`src/rtl/divide_sequencer.sv`:
```
// Multi-cycle 32-bit restoring divider (signed or unsigned) sequencing one shared
// combinational subtractor over 32 trial-subtraction iterations; start/done handshake.

module subtractor #(
  parameter int WIDTH = 32
) (
  input  logic [WIDTH-1:0] minuend,
  input  logic [WIDTH-1:0] subtrahend,
  output logic [WIDTH-1:0] difference,
  output logic             borrow
);

  assign {borrow, difference} = {1'b0, minuend} - {1'b0, subtrahend};

endmodule

module divide_sequencer #(
  parameter int WIDTH = 32
) (
  input  logic             clock,
  input  logic             reset_n,
  input  logic             start,
  input  logic             signed_op,
  input  logic [WIDTH-1:0] dividend,
  input  logic [WIDTH-1:0] divisor,
  output logic             busy,
  output logic             done,
  output logic             div_by_zero,
  output logic [WIDTH-1:0] quotient,
  output logic [WIDTH-1:0] remainder
);

  localparam logic [2:0] IDLE = 3'd0;
  localparam logic [2:0] PREP = 3'd1;
  localparam logic [2:0] ITER = 3'd2;
  localparam logic [2:0] FIX  = 3'd3;
  localparam logic [2:0] DONE = 3'd4;

  logic [2:0]       state;
  logic             op_signed;
  logic [WIDTH-1:0] dvd_reg;
  logic [WIDTH-1:0] dvs_reg;
  logic [WIDTH-1:0] d_mag;
  logic [WIDTH-1:0] part_rem;
  logic [WIDTH-1:0] q_shift;
  logic [4:0]       count;
  logic             neg_q;
  logic             neg_r;

  logic             dvd_neg;
  logic             dvs_neg;
  logic [WIDTH-1:0] dvd_mag;
  logic [WIDTH-1:0] dvs_mag;
  logic [WIDTH-1:0] trial;
  logic             carry;
  logic [WIDTH-1:0] diff;
  logic             borrow;
  logic             accept;

  // Magnitudes; negating 0x80000000 yields itself, read as unsigned 2^31.
  assign dvd_neg = op_signed & dvd_reg[WIDTH-1];
  assign dvs_neg = op_signed & dvs_reg[WIDTH-1];
  assign dvd_mag = dvd_neg ? -dvd_reg : dvd_reg;
  assign dvs_mag = dvs_neg ? -dvs_reg : dvs_reg;

  // The bit shifted out of R acts as a 33rd bit: when set, S exceeds any divisor.
  assign trial  = {part_rem[WIDTH-2:0], q_shift[WIDTH-1]};
  assign carry  = part_rem[WIDTH-1];
  assign accept = carry | ~borrow;

  subtractor #(.WIDTH(WIDTH)) u_sub (
    .minuend    (trial),
    .subtrahend (d_mag),
    .difference (diff),
    .borrow     (borrow)
  );

  assign busy = (state == PREP) || (state == ITER) || (state == FIX);
  assign done = (state == DONE);

  always_ff @(posedge clock or negedge reset_n) begin
    if (!reset_n) begin
      state       <= IDLE;
      op_signed   <= 1'b0;
      dvd_reg     <= '0;
      dvs_reg     <= '0;
      d_mag       <= '0;
      part_rem    <= '0;
      q_shift     <= '0;
      count       <= '0;
      neg_q       <= 1'b0;
      neg_r       <= 1'b0;
      div_by_zero <= 1'b0;
      quotient    <= '0;
      remainder   <= '0;
    end else begin
      case (state)
        IDLE, DONE: begin
          if (start) begin
            if (divisor == '0) begin
              quotient    <= '1;
              remainder   <= dividend;
              div_by_zero <= 1'b1;
              state       <= DONE;
            end else begin
              dvd_reg     <= dividend;
              dvs_reg     <= divisor;
              op_signed   <= signed_op;
              div_by_zero <= 1'b0;
              state       <= PREP;
            end
          end else begin
            state <= IDLE;
          end
        end
        PREP: begin
          d_mag    <= dvs_mag;
          q_shift  <= dvd_mag;
          part_rem <= '0;
          neg_q    <= dvd_neg ^ dvs_neg;
          neg_r    <= dvd_neg;
          count    <= 5'd31;
          state    <= ITER;
        end
        ITER: begin
          part_rem <= accept ? diff : trial;
          q_shift  <= {q_shift[WIDTH-2:0], accept};
          if (count == 5'd0) begin
            state <= FIX;
          end else begin
            count <= count - 5'd1;
          end
        end
        FIX: begin
          quotient  <= neg_q ? -q_shift : q_shift;
          remainder <= neg_r ? -part_rem : part_rem;
          state     <= DONE;
        end
        default: state <= IDLE;
      endcase
    end
  end

endmodule

```
`config.mk`:
```
export PLATFORM = asap7
export DESIGN_NAME = divide_sequencer
export DESIGN_NICKNAME = d
export VERILOG_FILES = /design/src/rtl/divide_sequencer.sv
export SDC_FILE = /design/constraint.sdc
export NUM_CORES = 1
export LEC_CHECK = 0
export BUFFER_PORTS_ARGS = -buffer_cell BUFx2_ASAP7_75t_R
export CAP_MARGIN = 10
export CORE_MARGIN = 1
export CORE_UTILIZATION = 55
export CORNER = BC
export CTS_BUF_LIST = BUFx8_ASAP7_75t_R
export CTS_CLUSTER_SIZE = 20
export DETAILED_ROUTE_END_ITERATION = 10
export GPL_ROUTABILITY_DRIVEN = 0
export PLACE_DENSITY = 0.76
export SLEW_MARGIN = 5
export SYNTH_ARGS = -nofsm -noshare
export SYNTH_HDL_FRONTEND = slang
export SYNTH_SLANG_ARGS = --single-unit
```
`constraint.sdc`:
```
# times in ps, capacitances in fF
create_clock -name clock -period 650 [get_ports clock]
set_clock_uncertainty 5 [all_clocks]
set_input_delay 130 -clock clock [delete_from_list [all_inputs] [get_ports clock]]
set_output_delay 130 -clock clock [all_outputs]
set_load 3 [all_outputs]
```
Word-level counts from Yosys, hierarchy flattened
Cells that the tools add are included.
- bitwise gates (word level): 6
- equal/unequal tests: 8
- $lt $le $gt $ge: 0
- reduce and logical (&&, ||, !) cells: 12
- add/sub/neg operators: 6
- shift-type cells: 0
- div/mod/pow operators: 0
- multiplexer cells: 20
- multipliers: 0
- operators with widths (operator ; number):
    32-bit 2-to-1 mux ; 9
    32-bit one-hot mux with 2 select lines ; 4
    32-bit negator ; 4
    32-bit by 32-bit subtractor with 33-bit output ; 1
    32-bit logical NOT ; 1
    3-bit one-hot mux with 4 select lines ; 1
    5-bit one-hot mux with 2 select lines ; 1
    3-bit 2-to-1 mux ; 3
    3-bit by 2-bit == test with 1-bit output, second input constant ; 2
    2-bit inequality test, second input constant ; 3
    3-bit AND reduction ; 2
    5-bit logical NOT ; 1
    5-bit 2-to-1 mux ; 1
    5-bit by 1-bit subtractor with 5-bit output, second input constant ; 1
    2-bit AND reduction ; 2
    2-bit nonzero test ; 2
    3-bit by 1-bit == test with 1-bit output, second input constant ; 1
    3-bit == test, second input constant ; 1
    3-bit logical NOT ; 1
    1-bit bitwise AND ; 2
    1-bit logical OR ; 2
    2-bit by 1-bit inequality test with 1-bit output, second input constant ; 1
    1-bit NOT ; 2
    2-bit OR reduction ; 1
    3 further kinds ; 3
- latch bits: 0
- memories kept: 0
- register bits: 236
- output and inout bits: 67
- input bits: 68
- bits in writable memories: 0
- logic and storage cells: 65
- ROM bits: 0

Logic depth before layout (Yosys ltp)
Gate-level depths: netlist of the first run.
- depth in word-level cells: 5
- mapped depth: 14
- gate-level depth less buffers: 13

Cells and area by module
From an unflattened synthesis of the first run, not the netlist that was laid out.
- cells, all modules: 1810
- area, all modules: 245.775 µm²
- by module, submodules not included (module ; cells an instance ; instances ; seq. area each (µm²) ; area an instance (µm²)):
    divide_sequencer ; 1456 ; 1 ; 89.463 ; 207.575
    subtractor ; 354 ; 1 ; 0.000 ; 38.200

Least setup slack after synthesis of the first run
Ideal clock, no wire load.
- path kind: input to register
- start point: input port divisor[29]
- end point: register remainder[15]
- stages on the path: 10
- data arrival time: 345.7 ps
- path slack: 284.2 ps
- buffers on the path: 2
- required time: 629.8 ps
- setup time: 15.2 ps
- cell sequence: OR4x1 -> OR5x1 -> OR3x1 -> NOR2x1 -> AND2x2 -> BUFx2 -> BUFx2 -> NAND2x1 -> OA211x2 -> AOI21x1
- longest elaborated chain between the ends: 3
- ends and longest elaborated chain (what ; RTL line ; source):
    start: declaration ; 25 ; input logic [WIDTH-1:0] divisor,
    32-bit logical NOT ; 100 ; if (divisor == '0) begin
    2-bit inequality test (no source line) ; -- ;
    3-bit AND reduction (no source line) ; -- ;
    end signal: assignment ; 102 ; remainder <= dividend;
    end signal: assignment ; 136 ; remainder <= neg_r ? -part_rem : part_rem;
    end: declaration ; 30 ; output logic [WIDTH-1:0] remainder
Every way passes these cells.
A chain may end at the register's enable or synchronous reset.

Final worst setup path of the first run
- start point: register part_rem[0]
- end point: register part_rem[3]
- longest elaborated chain between the ends: 5
- ends and longest elaborated chain (what ; RTL line ; source):
    start: declaration ; 44 ; logic [WIDTH-1:0] part_rem;
    start signal: assignment ; 126 ; part_rem <= accept ? diff : trial;
    32-bit by 32-bit subtractor with 33-bit output * ; 13 ; assign {borrow, difference} = {1'b0, minuend} - {1'b0, subtrahend};
    1-bit NOT ; 69 ; assign accept = carry | ~borrow;
    1-bit bitwise OR ; 69 ;
    32-bit 2-to-1 mux * ; 126 ;
    32-bit one-hot mux with 2 select lines * ; 97 ; case (state)
Every way passes the cells marked *; elsewhere a longest branch is shown, timed or not.

==> flow_summary.toml, run 1 <==
[setup_path]
critical-path-max-stage-delay_ps = 80
timing.rr.start = "part_rem[0]"
crit_type = "reg -> reg"
endpoint_kind = "flop"
critPathTopFamily = "compound AO/OA/AOI/OAI gates"
crit_chain = "INVx1, FAx1, INVx1, OA211x2, OA31x2, OR2x2, AO211x2, AO221x1, AO221x1, AND2x2, XNOR2x2, AO22x1"
cp_num_buf_inv = 2
slowest_stage = "AO221x1"
crit_path_max_fanout = 31
crit_arrival_ps = 489
startpoint = "part_rem[0]"
start_kind = "flop"
cp.required_ps = 695

[route]
wl_m2_um = 1660
vias = 16000
m3_length_um = 2350
dr_wl_m4_um = 440
vias_per_cell = 7.44
postRouteAntennaNets = 0
wl_per_cell_um = 2.12
drc = 0
first_iter_violations = 362
firstDrtPassIters = 4
routed_wl_um = 4570

[synth]
synthesis.area_um2 = 236
yosysSeqAreaShare_pct = 38.0
synthTopCellsByArea = "DFFASRHQNx1 38%, XNOR2x2 8.8%, AO21x1 8.7%"
synth_top_area_share_pct = 38.0
syn_inst = 1687
ys_warn_count = 1
synthArstFlopShare_pct = 100
synth-seq-cells = 236
ys_types = 48
synth_ff_type = "DFFASRHQNx1"
syn_avg_cell_area_um2 = 0.140
synth_top_area_cell = "DFFASRHQNx1"

[cts]
clk_latency_ps = 65
cts_setup_buffers = 0
ctsResizeCount = 0
cts_sinks = 236
clkTransAtPathRegs_ps = 11
cts-htree-levels = 1
ctsLongestPathBuffers = 3
cts_hold_buf = 0
cts-root-buf = "BUFx8"
cts_tree = "done"
numCtsBuffers = 28

[sta]
final_hold_viol_count = 0
slew_violations = 65
min_period_over_period_pct = 68.2
setup_ws_ps = 206
setup_tns_ps = 0
rsz0062_at_grt = "no"
setup_violations = 0
slew_headroom_pct = -17.3
period_needed_ps = 444
worstMarginPinSlew_ps = 375
clock.fmax_mhz = 2250

[job]
max_cap_viol_count = 0

[worst_hold_path]
min_from = "quotient[26]"
min_path_type = "reg -> reg"

[floorplanning]
num_io_pins = 135
rows = 76
die_x_um = 22.7
die_h_um = 22.7
initial_utilization_pct = 55.6
dieArea_um2 = 515
core_um2 = 423

[final_layout]
drive_above_1_share_pct = 31.5
final_cell_mix = "236 x DFFASRHQNx1, 236 x TIEHIx1, 235 x AO21x1"
fin_nets = 2051
insertedDiodeCount = 0
syn2layout_area_growth_pct = 10.1
stdcell_area_um2 = 259

[outcome]
violations = "slew limit"
status = "finished with violations"

[pwr]
peakVddDrop_mv = 5.15
p_leak_uw = 0.138
power.density_nw_per_um2 = 17600

[place]
dp_hpwl_um = 3440
io_buffers = 134
dpl_worst_slack_ps = 203
place_area_um2 = 253

[grt]
grt_pass1_wl_um = 7230
grt_pass1_vias = 14500
track_usage_pct = 10.6
grt_overflow = 0
grt_max_degree = 145
[logic make-up (layout without fill, tap and decap cells)]
family / Yosys count / count (layout) / share of synthesized area [%]
AOI/OAI and AO/OA: 519 / 519 / 23.8
xor gates and xnor gates: 181 / 181 / 12.3
adders and majority gates: 21 / 21 / 1.20
buffers and inverters: 256 / 335 / 6.28
DFF: 236 / 236 / 38.0
other: 1 / 236 / 0.0186
and+or+nand+nor: 473 / 473 / 18.4
[layer usage]
layer	GRT usage [%]	vias to the layer above	share of wire [%]
M1	-	6137	-
M2	24.5	8944	36
M3	23.0	828	52
M4	2.31	112	9.6
M5	1.73	0	2.6
M6	0	0	0
M7	0	-	0
[per-stage QoR]
stage	cells	hold WS (ps)	power (uW)	utilization, %
2_1_floorplan	1922	32.2	3830	-
3_3_place_gp	2102	33.2	4090	59.6
3_5_place_dp	2104	33.6	4130	59.7
4_1_cts	2153	33.8	4560	61.3
5_1_grt	2153	35.1	4720	61.3
6_report	2153	33.9	4560	61.3
[area by class of cell]
| cell class | instances | area [um2] |
|---|---|---|
| fill | 2211 | 164 |
| multi-input combinational | 1194 | 131 |
| sequential | 236 | 89.5 |
| timing repair buffer | 144 | 11.0 |
| tie | 236 | 10.3 |
| inverter | 142 | 6.21 |
| clock buffer | 33 | 5.77 |
| tap | 152 | 4.43 |
| clock inverter | 16 | 0.860 |
[power breakdown]
group | switching, uW | internal [uW] | leakage [uW]
Sequential | 374 | 917 | 0.0272
Combinational | 1230 | 1610 | 0.105
Clock | 198 | 235 | 0.00546
Total | 1800 | 2760 | 0.138
[cells in the mapped netlist, types with 46 or more instances]
master and instances:
DFFASRHQNx1 236, AO21x1 235, INVx1 142, XNOR2x2 129, NOR2x1 109, BUFx2 106
AND2x2 96, AND3x1 72, NAND2x1 64, OA21x2 58, XOR2x2 52, OR3x1 50
OA211x2 49, AOI21x1 46
[final timing paths]
check,to,slack [ps],cells after the start
min in group asynchronous,quotient[5],78,1
worst max-delay path,part_rem[3],206,12
worst max register to register,part_rem[3],206,12
worst min register to register,quotient[26],34,1
max in group asynchronous,dvs_reg[28],367,2
worst min-delay path,quotient[26],34,1
[worst reg2reg max path, stage delays in order (launching register included)]
cell and delay (ps):
DFFASRHQNx1 64, INVx1 22, FAx1 34, INVx1 9, OA211x2 30, OA31x2 18
OR2x2 22, AO211x2 23, AO221x1 32, AO221x1 81, AND2x2 55, XNOR2x2 21
AO22x1 16
No activity file was read; power rests on OpenSTA's default activity.
==> run 2: changes to the inputs <==
--- a/config.mk
+++ b/config.mk
@@ -5,6 +5,7 @@
 export SDC_FILE = /design/constraint.sdc
 export NUM_CORES = 1
 export LEC_CHECK = 0
+export ABC_AREA = 1
 export BUFFER_PORTS_ARGS = -buffer_cell BUFx2_ASAP7_75t_R
 export CAP_MARGIN = 10
 export CORE_MARGIN = 1
@@ -14,7 +15,7 @@
 export CTS_CLUSTER_SIZE = 20
 export DETAILED_ROUTE_END_ITERATION = 10
 export GPL_ROUTABILITY_DRIVEN = 0
-export PLACE_DENSITY = 0.76
+export PLACE_DENSITY = 0.78
 export SLEW_MARGIN = 5
 export SYNTH_ARGS = -nofsm -noshare
 export SYNTH_HDL_FRONTEND = slang
==> constraint.sdc (replaced) <==
# times in ps, capacitances in fF
create_clock -name clock -period 380 [get_ports clock]
set_clock_uncertainty 5 [all_clocks]
set_input_delay 76 -clock clock [delete_from_list [all_inputs] [get_ports clock]]
set_output_delay 76 -clock clock [all_outputs]
set_load 3 [all_outputs]
==> flow_summary.toml, run 2 <==
[pwr]
peakVddDrop_mv = 9.31
p_switching_uw = 4050
p_sw_share_pct = 47.9
p_leak_uw = 0.145
internal-power_uw = 4410
pwr-share-clk_pct = 8.7
power_frac_seq_pct = 25.7
combPwrFrac_pct = 65.6
power.density_nw_per_um2 = 30000

[setup_path]
timing.rr.start = "q_shift[31]"
cp.required_ps = 424
crit_arrival_ps = 383
crit_type = "reg -> reg"
start_kind = "flop"
r2r-end = "part_rem[18]"
crit_path_max_fanout = 45
ff2ff_setup_slack_ps = 40
r2r_cells = 13
endpoint_kind = "flop"

[grt]
grt_overflow = 0
track_usage_pct = 11.8
grt_pass1_wl_um = 8590
grt_max_degree = 62
grt_pass1_vias = 16800

[cts]
cts_hold_buf = 0
clk_latency_ps = 65
clkTransAtPathRegs_ps = 11
cts_tree = "done"
ctsResizeCount = 0
ctsLongestPathBuffers = 3
cts_sinks = 236
cts-root-buf = "BUFx8"
cts_setup_buffers = 0
cts-htree-levels = 1
numCtsBuffers = 29

[sta]
setup_violations = 0
clock.fmax_mhz = 2940
setup_tns_ps = 0
min_period_over_period_pct = 89.4
slew_headroom_pct = 36.7
rsz0062_at_grt = "no"
period_needed_ps = 340
slew_violations = 0
worstMarginPinSlew_ps = 202
final_hold_viol_count = 0
setup_ws_ps = 40.4
whs_ps = 14.7

[synth]
yosysSeqAreaShare_pct = 35.1
ys_warn_count = 1
synth.most_common_cell = "INVx1"
syn_inst = 1956
synthTopCellsByArea = "DFFASRHQNx1 35%, NOR2x1 7.9%, OAI21x1 7.9%"
synth_xor_area_share_pct = 7.18
synthTopCellsByCount = "251 x INVx1, 236 x DFFASRHQNx1, 230 x NOR2x1, 202 x AO21x1, 178 x NAND2x1"
synth_simple_gate_area_share_pct = 23.8
synth_comb_area_leader = "compound AO/OA/AOI/OAI gates"
ys_types = 43
synth-seq-cells = 236
syn_avg_cell_area_um2 = 0.130
synth_ff_type = "DFFASRHQNx1"
synth_top_area_share_pct = 35.1
synthesis.area_um2 = 255
synthArstFlopShare_pct = 100
synth-compound-area-share_pct = 26.6
synth_top_area_cell = "DFFASRHQNx1"
synth_adder_area_share_pct = 0.132

[route]
top_layer_used = "M6"
first_iter_violations = 372
wl_m2_um = 1850
postRouteAntennaNets = 0
routed_wl_um = 5440
vias_per_cell = 7.23
vias = 17900
m3_length_um = 2960
drc = 0
dr_wl_m4_um = 468
firstDrtPassIters = 4
wl_per_cell_um = 2.20

[place]
dpl_worst_slack_ps = 45.6
dp_hpwl_um = 4380
io_buffers = 134

[final_layout]
insertedDiodeCount = 0
fill_cells = 2355
fin_nets = 2373
drive_above_1_share_pct = 20.7
syn2layout_area_growth_pct = 10.9
regArea_um2 = 89.5
final_cell_mix = "258 x INVx1, 236 x DFFASRHQNx1, 236 x TIEHIx1"
mostFrequentLayoutCell = "INVx1"
multiInputGateArea_um2 = 147

[floorplanning]
core_um2 = 457
initial_utilization_pct = 55.7
rows = 79
die_h_um = 23.5
die_x_um = 23.5
dieArea_um2 = 553
num_io_pins = 135

[outcome]
status = "finished, final reports clean"

[job]
max_cap_viol_count = 0

[worst_hold_path]
min_path_type = "in -> async"
[run 2: cell type report]
class,count,area share (%)
Multi-Input combinational cell,1381,52.1
Clock buffer,34,2.11
Tie cell,236,3.66
Inverter,254,3.97
Clock inverter,10,0.165
Sequential cell,236,31.7
Tap cell,158,1.63
Timing Repair Buffer,166,4.69
[run 2: worst max-delay path by stage]
| stage | start | end | slack [ps] | depth (start not counted) |
|---|---|---|---|---|
| after floorplan | q_shift[31] | part_rem[22] | 93 | 13 |
| after global placement | q_shift[31] | part_rem[16] | 50 | 13 |
| after detailed placement | q_shift[31] | part_rem[16] | 46 | 13 |
| after CTS | q_shift[31] | part_rem[16] | 43 | 13 |
| after global routing | q_shift[31] | part_rem[16] | 29 | 13 |
| final | q_shift[31] | part_rem[18] | 40 | 13 |
[run 2: critical path, stage by stage (launching register included)]
cell and delay, ps:
DFFASRHQNx1 50, INVx1 23, NOR2x1 17, INVx1 15, FAx1 31, OAI21x1 22
NAND2x2 14, AOI21x1 13, OAI21x1 19, NAND2x2 9, BUFx6f 26, INVx1 39
NOR2x1 18, OAI21x1 10
[run 2: layer usage]
layer,track usage [%],up-vias
M7,0,-
M4,1.54,148
M1,-,6873
M3,26.9,933
M6,0,0
M5,2.28,2
M2,26.3,9931
[run 2: kinds of logic (layout without fill, tap and decap cells)]
kind of cell,after synthesis,count (layout)
buffers and inverters,338,464
flip-flops,236,236
other,1,236
AO/OA/AOI/OAI,618,618
XOR/XNOR,114,114
adder cells (fa/ha/maj),2,2
AND/OR/NAND/NOR,647,647
[run 2: power by group through the flow]
stage               clock network, uW  logic, uW  registers [uW]
global route                      775       5770            2210
detailed placement                  0       5510            2190
CTS                               743       5520            2170
finish                            738       5550            2170
floorplan                           0       5010            2040
global placement                    0       5450            2180
[run 2: stage by stage]
stage | total power [uW] | std cells | cell area [um2] | util (%)
floorplan | 7050 | 2191 | 265 | -
global placement | 7630 | 2431 | 276 | 60.3
detailed placement | 7700 | 2431 | 276 | 60.3
CTS | 8440 | 2475 | 282 | 61.7
global route | 8750 | 2475 | 282 | 61.7
finish | 8460 | 2475 | 282 | 61.7
